$ cat src/rtl/uart_tx_word_scheduler_pkg.sv
// Shared definitions for the UART TX word scheduler.
//   - sched_state_t : scheduler FSM state encoding
//   - grant_src_t   : requester identity used by the round-robin arbiter
//   - BYTES_PER_WORD, grant vector bit positions
//   - select_byte() : picks byte idx of a word in MSB- or LSB-first order
package uart_tx_sched_pkg;

    typedef enum logic [2:0] {
        ST_IDLE       = 3'd0,
        ST_FIFO_LATCH = 3'd1,
        ST_LOAD       = 3'd2,
        ST_WAIT_DONE  = 3'd3,
        ST_GAP        = 3'd4
    } sched_state_t;

    typedef enum logic {
        SRC_FIFO   = 1'b0,
        SRC_STATUS = 1'b1
    } grant_src_t;

    localparam int BYTES_PER_WORD = 4;

    // Bit positions inside the one-hot grant / request vectors.
    localparam int GNT_FIFO_BIT   = 0;
    localparam int GNT_STATUS_BIT = 1;

    // Byte idx of word; idx 0 is the first byte on the wire.
    function automatic logic [7:0] select_byte(input logic [31:0] word,
                                               input logic [1:0]  idx,
                                               input logic        msb_first);
        logic [1:0] lane;
        lane = msb_first ? (2'd3 - idx) : idx;
        case (lane)
            2'd0:    select_byte = word[7:0];
            2'd1:    select_byte = word[15:8];
            2'd2:    select_byte = word[23:16];
            2'd3:    select_byte = word[31:24];
            default: select_byte = 8'd0;
        endcase
    endfunction

endpackage

$ cat src/rtl/uart_tx_word_scheduler_rr_arbiter.sv
// tx_rr_arbiter: two-way round-robin arbiter between the TX FIFO and the
// status source.
//   clk, rst : clock and asynchronous active-high reset
//   req      : [0] = FIFO request, [1] = status request
//   advance  : the owner is accepting the grant this cycle
//   grant    : one-hot grant, same bit layout as req
// The grant is combinational so the scheduler can act on it in the very
// IDLE cycle it samples the requests; all scheduler outputs stay registered.
module tx_rr_arbiter
    import uart_tx_sched_pkg::*;
(
    input  logic       clk,
    input  logic       rst,
    input  logic [1:0] req,
    input  logic       advance,
    output logic [1:0] grant
);

    grant_src_t last_grant_r;
    logic [1:0] grant_s;

    // On a tie the source that did not win last time gets the grant.
    always_comb begin
        grant_s = 2'b00;
        case (req)
            2'b01:   grant_s = 2'b01;
            2'b10:   grant_s = 2'b10;
            2'b11:   grant_s = (last_grant_r == SRC_FIFO) ? 2'b10 : 2'b01;
            default: grant_s = 2'b00;
        endcase
    end

    // Remember the winner; reset to FIFO so status takes the first tie.
    always_ff @(posedge clk or posedge rst) begin
        if (rst) begin
            last_grant_r <= SRC_FIFO;
        end else if (advance && (grant_s != 2'b00)) begin
            last_grant_r <= grant_s[GNT_STATUS_BIT] ? SRC_STATUS : SRC_FIFO;
        end else begin
            last_grant_r <= last_grant_r;
        end
    end

    assign grant = grant_s;

endmodule

$ cat src/rtl/uart_tx_word_scheduler.sv
// uart_tx_word_scheduler: shares a byte-wide UART transmitter between the
// TX data FIFO and a single-word status source, sending each 32-bit word as
// four handshaked bytes with a watchdog on the UART done pulse.
//   i_clock, i_reset        : clock, asynchronous active-high reset
//   i_fifo_empty            : FIFO empty flag
//   o_fifo_rdreq            : one-cycle FIFO read strobe
//   i_fifo_word             : FIFO q, valid the cycle after o_fifo_rdreq
//   i_status_req/_word      : pending status word (held until ack)
//   o_status_ack            : pulse when the status word is latched
//   o_send_next_byte_cmd    : one-cycle UART start strobe
//   o_tx_byte_output        : byte for the UART, held until done
//   i_tx_active, i_tx_done  : UART busy level and completion pulse
//   o_busy                  : scheduler not idle
//   o_timeout               : pulse when a word is aborted by the watchdog
//   o_words_sent            : wrapping count of completed words
module uart_tx_word_scheduler
    import uart_tx_sched_pkg::*;
#(
    parameter bit MSB_FIRST    = 1'b1,
    parameter int DONE_TIMEOUT = 8192,
    parameter int TIMEOUT_W    = 16
) (
    input  logic        i_clock,
    input  logic        i_reset,
    input  logic        i_fifo_empty,
    output logic        o_fifo_rdreq,
    input  logic [31:0] i_fifo_word,
    input  logic        i_status_req,
    input  logic [31:0] i_status_word,
    output logic        o_status_ack,
    output logic        o_send_next_byte_cmd,
    output logic [7:0]  o_tx_byte_output,
    input  logic        i_tx_active,
    input  logic        i_tx_done,
    output logic        o_busy,
    output logic        o_timeout,
    output logic [15:0] o_words_sent
);

    localparam logic [TIMEOUT_W-1:0] WD_LIMIT = TIMEOUT_W'(DONE_TIMEOUT - 1);
    localparam logic [1:0]           LAST_IDX = 2'(BYTES_PER_WORD - 1);

    sched_state_t         state_r;
    logic [1:0]           idx_r;
    logic [TIMEOUT_W-1:0] wd_r;
    logic [31:0]          word_r;
    logic                 latch_wait_r;
    logic [1:0]           req_s;
    logic [1:0]           grant_s;
    logic                 arb_advance_s;

    assign req_s[GNT_FIFO_BIT]   = ~i_fifo_empty;
    assign req_s[GNT_STATUS_BIT] = i_status_req;
    // Requests only matter while idle; mid-word arrivals simply wait.
    assign arb_advance_s         = (state_r == ST_IDLE);

    tx_rr_arbiter u_arb (
        .clk     (i_clock),
        .rst     (i_reset),
        .req     (req_s),
        .advance (arb_advance_s),
        .grant   (grant_s)
    );

    // Scheduler FSM with all outputs registered.
    always_ff @(posedge i_clock or posedge i_reset) begin
        if (i_reset) begin
            state_r              <= ST_IDLE;
            idx_r                <= 2'd0;
            wd_r                 <= {TIMEOUT_W{1'b0}};
            word_r               <= 32'd0;
            latch_wait_r         <= 1'b0;
            o_fifo_rdreq         <= 1'b0;
            o_status_ack         <= 1'b0;
            o_send_next_byte_cmd <= 1'b0;
            o_tx_byte_output     <= 8'd0;
            o_busy               <= 1'b0;
            o_timeout            <= 1'b0;
            o_words_sent         <= 16'd0;
        end else begin
            o_fifo_rdreq         <= 1'b0;
            o_status_ack         <= 1'b0;
            o_send_next_byte_cmd <= 1'b0;
            o_timeout            <= 1'b0;
            case (state_r)
                ST_IDLE: begin
                    if (grant_s[GNT_STATUS_BIT]) begin
                        word_r       <= i_status_word;
                        o_status_ack <= 1'b1;
                        o_busy       <= 1'b1;
                        state_r      <= ST_LOAD;
                    end else if (grant_s[GNT_FIFO_BIT]) begin
                        o_fifo_rdreq <= 1'b1;
                        latch_wait_r <= 1'b1;
                        o_busy       <= 1'b1;
                        state_r      <= ST_FIFO_LATCH;
                    end else begin
                        o_busy       <= 1'b0;
                        state_r      <= ST_IDLE;
                    end
                end
                ST_FIFO_LATCH: begin
                    // First cycle here is the rdreq cycle itself; q is only
                    // valid one cycle later.
                    if (latch_wait_r) begin
                        latch_wait_r <= 1'b0;
                    end else begin
                        word_r  <= i_fifo_word;
                        state_r <= ST_LOAD;
                    end
                end
                ST_LOAD: begin
                    if (!i_tx_active) begin
                        o_tx_byte_output     <= select_byte(word_r, idx_r, MSB_FIRST);
                        o_send_next_byte_cmd <= 1'b1;
                        wd_r                 <= {TIMEOUT_W{1'b0}};
                        state_r              <= ST_WAIT_DONE;
                    end else begin
                        state_r <= ST_LOAD;
                    end
                end
                ST_WAIT_DONE: begin
                    // Done is checked first so it wins over a same-cycle expiry.
                    if (i_tx_done) begin
                        if (idx_r == LAST_IDX) begin
                            o_words_sent <= o_words_sent + 16'd1;
                            idx_r        <= 2'd0;
                            o_busy       <= 1'b0;
                            state_r      <= ST_IDLE;
                        end else begin
                            idx_r   <= idx_r + 2'd1;
                            state_r <= ST_GAP;
                        end
                    end else if (wd_r == WD_LIMIT) begin
                        o_timeout <= 1'b1;
                        idx_r     <= 2'd0;
                        o_busy    <= 1'b0;
                        state_r   <= ST_IDLE;
                    end else begin
                        wd_r <= wd_r + {{(TIMEOUT_W-1){1'b0}}, 1'b1};
                    end
                end
                ST_GAP: begin
                    // Lets the UART finish its post-done cleanup cycle.
                    state_r <= ST_LOAD;
                end
                default: begin
                    idx_r   <= 2'd0;
                    o_busy  <= 1'b0;
                    state_r <= ST_IDLE;
                end
            endcase
        end
    end

endmodule

$ cat config.mk
export PLATFORM = ihp-sg13g2
export DESIGN_NAME = uart_tx_word_scheduler
export DESIGN_NICKNAME = d
export VERILOG_FILES = /design/src/rtl/uart_tx_word_scheduler_pkg.sv /design/src/rtl/uart_tx_word_scheduler_rr_arbiter.sv /design/src/rtl/uart_tx_word_scheduler.sv
export SDC_FILE = /design/constraint.sdc
export NUM_CORES = 1
export LEC_CHECK = 0
export ABC_AREA = 1
export ABC_CLOCK_PERIOD_IN_PS = 2950
export BUFFER_PORTS_ARGS = -buffer_cell sg13g2_buf_4
export CORE_AREA = 20 20 158 161
export CTS_CLUSTER_DIAMETER = 40
export DETAILED_ROUTE_END_ITERATION = 16
export DIE_AREA = 0 0 178 181
export SYNTH_ARGS = -nofsm -noshare
export SYNTH_HDL_FRONTEND = slang
export SYNTH_SLANG_ARGS = --single-unit
$ cat constraint.sdc
create_clock -name i_clock -period 2.95 [get_ports i_clock]
set_clock_uncertainty 0.2 [all_clocks]
set_input_delay 0.59 -clock i_clock [delete_from_list [all_inputs] [get_ports i_clock]]
set_output_delay 0.59 -clock i_clock [all_outputs]
set_load 0.01 [all_outputs]
==> summary.txt, run 1 <==
STA
-------------------------------------------------------------------------------------
Setup tns final                                                                  0 ps
Final period demand of the worst path                                         2090 ps
Number of hold violations in the final report                                       0
Crit path setup slack, layout                                                  858 ps
Setup repair after global routing missed its margin                                no
Count of endpoints failing setup in the final report                                0
Slew margin rel.                                                                81.2%
Count of final max-slew check failures                                              0
Transition time of the tightest slew-check pin                                 472 ps
Share of the clock period used by the worst path after layout                   70.9%
Max-fanout violation count                                                          1
Maximum clock frequency                                                       478 MHz
Final hold slack                                                              94.3 ps

OUTCOME
-------------------------------------------------------------------------------------
Violations in the final reports                                          max-fanout violations
Status                                                                   finished, violations left

SETUP PATH
-------------------------------------------------------------------------------------
Arrival time at the worst endpoint                                            2110 ps
Crit path launch type                                                        register
Worst-path fanout max                                                               8
Category of the critical setup timing path                                 reg -> reg
Critical path required time                                                   2970 ps
Endpoint class of the critical path                                          register

CLOCK TREE
-------------------------------------------------------------------------------------
Number of buffers added by the clock tree synthesis step                           17
Clk sink count                                                                     84
Count of cells resized by post-cts repair                                           0
Maximum root-to-sink buffer count                                                   2
Clock tree from TritonCTS                                                       built
Number of hold buffers added after CTS                                              0
Root buffer selected by CTS                                              sg13g2_buf_4
Insertion delay to the later sink of the worst-skew pair                       330 ps
Number of setup buffers added after CTS                                             0
Clock-pin slew of the registers on the worst-case setup and hold paths          30 ps
Level count of the clock H-tree                                                     4

ROUTE
-------------------------------------------------------------------------------------
DRC viols                                                                           0
Total wirelength of the detailed-routed design                           14,900 microns
Routed wirelength normalized by instance count                           24.2 microns
Number of detailed-route iterations in the first pass                               4
Antenna Nets Post-Route                                                             0
DR vias/cell                                                                     5.65
Vias after detailed routing                                                     3,468
Number of DRC violations after detailed-routing iteration 0                       123

FINISH
-------------------------------------------------------------------------------------
Total inserted antenna cells                                                        0
Area added between synthesis and finish                                         27.3%
Most common cell after layout, fill and taps aside                       sg13g2_buf_4
End-of-flow core utilization                                                    50.7%
Count of nets after finishing                                                     674
Post-route cell area                                                       9500 sq um
Share of post-route cells with drive strength above 1                           21.8%
Most frequent cells in the layout                                        sg13g2_buf_4 (99), sg13g2_dfrbpq_1 (84), sg13g2_nand2_1 (70)
Non-filler cells in the finished layout                                           614

GLOBAL ROUTE
-------------------------------------------------------------------------------------
Largest net degree at the start of global routing                                  17
Metal2 Track Usage GR                                                           15.3%
Via count of the first global-routing pass                                      3,630
Most used routing layer                                                        Metal2
Metal3 usage in global routing                                                  11.0%
Number of antenna violations at the first check in global routing                   0
Global-route total usage across every layer                                     6.46%
Metal4 layer usage reported by global route                                        0%
First-pass GRT wire length                                               23,600 microns
Sum of overflow across all layers after global routing                              0

SYNTHESIS
-------------------------------------------------------------------------------------
Combinational family with the most area after synthesis                  simple AND/OR/NAND/NOR gates
Xor/xnor share of the synthesized area                                          2.72%
Syn Nets                                                                          533
Area fraction in and, or, nand and nor cells after synthesis                    24.1%
Post-synthesis average cell area                                           16.1 sq um
Register area share after synthesis                                             55.2%
Distinct cells, synth                                                              26
Number of storage elements in the synthesis netlist                                84
Yosys Warn Count                                                                    1
Post-synth design cell area                                                7460 sq um
Portion of netlist area occupied by mux cells                                   1.95%
Number of instances in the synthesized netlist                                    463
Post-synthesis compound-gate area fraction                                      11.4%

HOLD PATH
-------------------------------------------------------------------------------------
Class of the tightest hold or removal check                                reg -> reg

FLOORPLANNING
-------------------------------------------------------------------------------------
Count of standard-cell rows                                                        36
Number of ports placed on the die boundary                                         99
Overall die height                                                        181 microns
Effective utilization at floorplan                                              39.8%
Core footprint                                                           18,700 sq um
Die area                                                                 32,200 sq um
Number of tap cells inserted                                                        0
Die width                                                                 178 microns

PLACED DESIGN
-------------------------------------------------------------------------------------
Area after detailed placement                                              9040 sq um
Input/output buffers                                                               98
Worst setup timing slack at the placement stage                                848 ps
Detail Placement HPWL                                                    12,000 microns
Inst Count DP                                                                     585
Routability cong.                                                               0.559

POWER AND IR DROP
-------------------------------------------------------------------------------------
Cell leakage power                                                             639 nW
Total design power                                                            3.80 mW
Worst VDD drop                                                                7.13 mV
Pwr dens                                                                  400 nW/um^2

JOB
-------------------------------------------------------------------------------------
Max-capacitance violation count                                                     0

synthesized netlist by cell type, drive strengths merged:
master / number / area share, %
nand2: 75 / 7.5
nand3b: 3 / 0.51
o21ai: 47 / 5.7
nand2b: 37 / 4.5
dfrbpq: 84 / 55
a22oi: 1 / 0.15
a21o: 2 / 0.34
nor2: 45 / 4.5
buf: 16 / 1.8
xnor2: 11 / 2.1
nor4: 3 / 0.44
xor2: 3 / 0.58
nor2b: 7 / 0.90
nor3: 10 / 1.7
inv: 37 / 2.8
a21oi: 43 / 5.2
nand3: 22 / 2.7
mux2: 8 / 1.9
nand4: 9 / 1.3
where the power goes:
group	switching [mW]	internal (mW)	total [mW]
clock network	0.299	0.421	0.720
logic	0.517	0.425	0.942
registers	0.139	2.00	2.14
sequential cells by signal, summed over array words and instances, names as in the netlist:
register	flops
idx_r	2
latch_wait_r	1
o_busy	1
o_fifo_rdreq	1
o_send_next_byte_cmd	1
o_status_ack	1
o_timeout	1
o_tx_byte_output	8
o_words_sent	16
state_r	3
u_arb.last_grant_r	1
wd_r	16
word_r	32
worst paths after layout:
path	depth (start not counted)	slack [ps]	from	end
worst min register to register	1	90	o_words_sent[14]	o_words_sent[14]
min in group asynchronous	2	390	i_reset	wd_r[7]
worst max-delay path	14	860	wd_r[0]	wd_r[15]
max in group asynchronous	5	1490	i_reset	o_tx_byte_output[3]
worst min-delay path	1	90	o_words_sent[14]	o_words_sent[14]
worst max register to register	14	860	wd_r[0]	wd_r[15]
final cells by class:
| type | count | area, sq um |
|---|---|---|
| Clock buffer | 17 | 392 |
| Clock inverter | 12 | 65.3 |
| Inverter | 37 | 212 |
| Sequential cell | 84 | 4120 |
| Timing Repair Buffer | 138 | 1710 |
| Fill cell | 1083 | 9250 |
| Multi-Input combinational cell | 326 | 3000 |
worst max-delay path, cell delays in order, from the launching register on:
cell and delay [ps]:
sg13g2_dfrbpq_1 220, sg13g2_nand2_2 80, sg13g2_nor3_2 130, sg13g2_nand3_1 160, sg13g2_nor3_2 120, sg13g2_nand3_1 160, sg13g2_nor3_2 120, sg13g2_nand3_1 140
sg13g2_nand2_2 90, sg13g2_nand2_2 80, sg13g2_buf_1 150, sg13g2_buf_1 180, sg13g2_nand2_1 60, sg13g2_nand2_1 50, sg13g2_nand2_1 30
routing by layer:
layer | share of wire, % | routed length (microns) | vias up
Metal4 | 1.1 | 162 | 0
Metal5 | 0 | 0 | -
Metal3 | 47 | 7000 | 31
Metal2 | 52 | 7730 | 1550
Metal1 | - | - | 1887
logic make-up after synthesis:
logic type	Yosys count
simple gates	211
buf+inv	53
mux	8
flops	84
compound gates	93
xor+xnor	14
(Power assumes the default switching activity.)
==> run 2, diff against run 1 <==
--- a/config.mk
+++ b/config.mk
@@ -5,13 +5,13 @@
 export SDC_FILE = /design/constraint.sdc
 export NUM_CORES = 1
 export LEC_CHECK = 0
-export ABC_AREA = 1
-export ABC_CLOCK_PERIOD_IN_PS = 2950
+export ABC_AREA = 0
+export ABC_CLOCK_PERIOD_IN_PS = 2100
 export BUFFER_PORTS_ARGS = -buffer_cell sg13g2_buf_4
-export CORE_AREA = 20 20 158 161
+export CORE_AREA = 20 20 161 164
 export CTS_CLUSTER_DIAMETER = 40
 export DETAILED_ROUTE_END_ITERATION = 16
-export DIE_AREA = 0 0 178 181
+export DIE_AREA = 0 0 181 184
 export SYNTH_ARGS = -nofsm -noshare
 export SYNTH_HDL_FRONTEND = slang
 export SYNTH_SLANG_ARGS = --single-unit
==> constraint.sdc (replaced) <==
create_clock -name i_clock -period 2.1 [get_ports i_clock]
set_clock_uncertainty 0.2 [all_clocks]
set_input_delay 0.42 -clock i_clock [delete_from_list [all_inputs] [get_ports i_clock]]
set_output_delay 0.42 -clock i_clock [all_outputs]
set_load 0.01 [all_outputs]
==> run 2 against run 1 <==
  * The flow still finishes with violations (max-fanout violations)
  * Via count shrank 0.23%
  * Design area is 5.4% higher
  * Routed wire length is 6.8% higher
  * Synthesized cell count fell by 6.0%
  * Maximum frequency grew 19%
  * Flip-flop and latch count stayed put
  * Core utilization grew 0.22 points
  * First-iteration DRC count increased by 28%
==> summary.txt, run 2 <==
OUTCOME
-------------------------------------------------------------------------------------
Status                                                                   finished, violations left
Violations in the final reports                                          max-fanout violations

FLOORPLANNING
-------------------------------------------------------------------------------------
Die width                                                                 181 microns   +1.7%
Overall die height                                                        184 microns   +1.7%
Effective utilization at floorplan                                              39.4%   -0.38 points
Core footprint                                                           19,700 sq um   +4.9%
Count of standard-cell rows                                                        37   +2.8%
Number of tap cells inserted                                                        0   unchanged
Number of ports placed on the die boundary                                         99   unchanged
Die area                                                                 33,300 sq um   +3.4%

ROUTE
-------------------------------------------------------------------------------------
Vias after detailed routing                                                     3,460   -0.23%
DR vias/cell                                                                     5.99   +6.0%
Number of detailed-route iterations in the first pass                               4   unchanged
Routed wirelength normalized by instance count                           27.5 microns   +13%
Antenna Nets Post-Route                                                             0   unchanged
Total wirelength of the detailed-routed design                           15,900 microns   +6.8%
DRC viols                                                                           0   unchanged
Number of DRC violations after detailed-routing iteration 0                       157   +28%

CLOCK TREE
-------------------------------------------------------------------------------------
Clock tree from TritonCTS                                                       built
Level count of the clock H-tree                                                     4   unchanged
Count of cells resized by post-cts repair                                           0   unchanged
Insertion delay to the later sink of the worst-skew pair                       290 ps   -40 ps
Root buffer selected by CTS                                              sg13g2_buf_8
Number of hold buffers added after CTS                                              0   unchanged
Clock-pin slew of the registers on the worst-case setup and hold paths          30 ps   about the same
Number of setup buffers added after CTS                                             0   unchanged
Maximum root-to-sink buffer count                                                   2   unchanged
Clk sink count                                                                     84   unchanged
Number of buffers added by the clock tree synthesis step                           17   unchanged

FINISH
-------------------------------------------------------------------------------------
Total inserted antenna cells                                                        0   unchanged
Largest registers                                                        word_r x32, o_words_sent x16, wd_r x16
Most flop-heavy register                                                       word_r
Non-filler cells in the finished layout                                           578   -5.9%
Area added between synthesis and finish                                         29.1%
Most common cell after layout, fill and taps aside                       sg13g2_buf_4
Count of nets after finishing                                                     638   -5.3%
Most frequent cells in the layout                                        sg13g2_buf_4 (98), sg13g2_dfrbpq_1 (84), sg13g2_a21oi_1 (82)
Max reg flops                                                                      32   unchanged
Share of post-route cells with drive strength above 1                           22.1%   +0.32 points
Post-route cell area                                                     10,000 sq um   +5.4%

SYNTHESIS
-------------------------------------------------------------------------------------
Syn Nets                                                                          505   -5.3%
Area leader, netlist                                                     sg13g2_dfrbpq_1
Top cells by area in the synthesized netlist                             sg13g2_dfrbpq_1 (53%), sg13g2_a21oi_1 (9.6%), sg13g2_and2_1 (4.6%)
Post-synth design cell area                                                7750 sq um   +3.9%
Yosys Warn Count                                                                    1   unchanged
Post-synthesis compound-gate area fraction                                      12.9%   +1.4 points
Dominant register cell in the synthesized netlist                        sg13g2_dfrbpq_1
Portion of netlist area occupied by mux cells                                   6.74%   +4.8 points
Distinct cells, synth                                                              35   +35%
Number of instances in the synthesized netlist                                    435   -6.0%
Xor/xnor share of the synthesized area                                          3.18%   +0.46 points
Leading post-synthesis cells by instance count                           sg13g2_dfrbpq_1 (84), sg13g2_a21oi_1 (82), sg13g2_nor2_1 (43), sg13g2_and2_1 (39), sg13g2_nand2_1 (21)
Register area share after synthesis                                             53.1%   -2.1 points
Area fraction in and, or, nand and nor cells after synthesis                    18.7%   -5.4 points
Fraction of synthesized cell area taken by the top area cell type               53.1%   -2.1 points
Cell with the most instances after synthesis                             sg13g2_dfrbpq_1
Post-synthesis average cell area                                           17.8 sq um   +11%
Combinational family with the most area after synthesis                  simple AND/OR/NAND/NOR gates
Number of storage elements in the synthesis netlist                                84   unchanged

POWER AND IR DROP
-------------------------------------------------------------------------------------
Pwr dens                                                                  626 nW/um^2   +56%
Worst VDD drop                                                                17.1 mV   +140%
Cell leakage power                                                             680 nW   +6.4%

STA
-------------------------------------------------------------------------------------
Count of endpoints failing setup in the final report                                0   unchanged
Slew margin rel.                                                                82.6%   +1.5 points
Setup repair after global routing missed its margin                                no
Setup tns final                                                                  0 ps   unchanged
Number of hold violations in the final report                                       0   unchanged
Max-fanout violation count                                                          1   unchanged
Final hold slack                                                              84.7 ps   -9.56 ps
Count of final max-slew check failures                                              0   unchanged
Maximum clock frequency                                                       570 MHz   +19%
Final period demand of the worst path                                         1760 ps   -336 ps
Share of the clock period used by the worst path after layout                   83.6%   +13 points
Transition time of the tightest slew-check pin                                 435 ps   -36.9 ps

PLACED DESIGN
-------------------------------------------------------------------------------------
Detail Placement HPWL                                                    12,600 microns   +4.5%
Routability cong.                                                               0.579   +3.5%
Area after detailed placement                                              9200 sq um   +1.7%
Inst Count DP                                                                     549   -6.2%
Input/output buffers                                                               98   unchanged

GLOBAL ROUTE
-------------------------------------------------------------------------------------
Global-route total usage across every layer                                     6.52%   +0.061 points
Via count of the first global-routing pass                                      3,735   +2.9%
Number of antenna violations at the first check in global routing                   0   unchanged
Largest net degree at the start of global routing                                  17   unchanged
First-pass GRT wire length                                               24,800 microns   +4.9%
Sum of overflow across all layers after global routing                              0   unchanged

SETUP PATH
-------------------------------------------------------------------------------------
Category of the critical setup timing path                                 reg -> reg
Worst-path fanout max                                                               7   -1
Critical path required time                                                   2070 ps   -900 ps
Crit path launch type                                                        register
Arrival time at the worst endpoint                                            1720 ps   -390 ps
Endpoint class of the critical path                                          register

JOB
-------------------------------------------------------------------------------------
Max-capacitance violation count                                                     0   unchanged

HOLD PATH
-------------------------------------------------------------------------------------
Class of the tightest hold or removal check                                reg -> reg

[run 2: changes by cell type after synthesis, sizes merged, moves of 8 or more]
cell / delta
nand2: -54
buf: +14
and2: +39
a21oi: +40
o21ai: -33
nand3: -10
nand2b: -36
inv: -19
mux4: +8
[run 2: cells by family after synthesis]
| logic type | count (synthesis) |
|---|---|
| flops | 84 |
| compound gates | 106 |
| xor+xnor | 17 |
| simple gates | 160 |
| buf+inv | 48 |
| mux | 20 |
[run 2: power breakdown]
group / switching [mW] / total, mW / internal, mW
combinational: 0.737 / 1.49 / 0.758
sequential: 0.224 / 3.09 / 2.87
clock: 0.520 / 1.68 / 1.16
[run 2: stage by stage]
stage	util, %	power, mW	worst slack (ps)
floorplan	-	4.12	464
global placement	46.7	4.56	349
detailed placement	46.7	4.60	304
CTS	50.9	6.31	329
global route	50.9	6.54	154
finish	50.9	6.26	344
[run 2: path summary, 6_finish.rpt]
path / slack [ps] / end / from / cells after the start
worst max register to register: 340 / o_words_sent[15] / state_r[1] / 6
max in group asynchronous: 990 / latch_wait_r / i_reset / 4
worst max-delay path: 340 / o_words_sent[15] / state_r[1] / 6
worst min register to register: 80 / o_words_sent[15] / o_words_sent[15] / 1
worst min-delay path: 80 / o_words_sent[15] / o_words_sent[15] / 1
min in group asynchronous: 360 / o_tx_byte_output[5] / i_reset / 3
[run 2: layout make-up]
class	count	area, sq um
Multi-Input combinational cell	303	3220
Fill cell	1096	9660
Clock buffer	17	749
Inverter	18	99.8
Clock inverter	12	65.3
Timing Repair Buffer	144	1760
Sequential cell	84	4120
[run 2: worst max-delay path, stage by stage, from the launching register on]
cell and delay [ps]:
sg13g2_dfrbpq_1 260, sg13g2_nand3b_1 300, sg13g2_nor4_2 300, sg13g2_nand4_1 150
sg13g2_buf_1 170, sg13g2_nor3_2 140, sg13g2_xor2_1 120
[run 2: metal layers]
layer / vias to the layer above / GRT usage [%] / routed length (microns)
Metal4: 0 / 0 / 231
Metal5: - / 0 / 0
Metal1: 1855 / - / -
Metal2: 1555 / 16.9 / 8600
Metal3: 50 / 10.0 / 7070
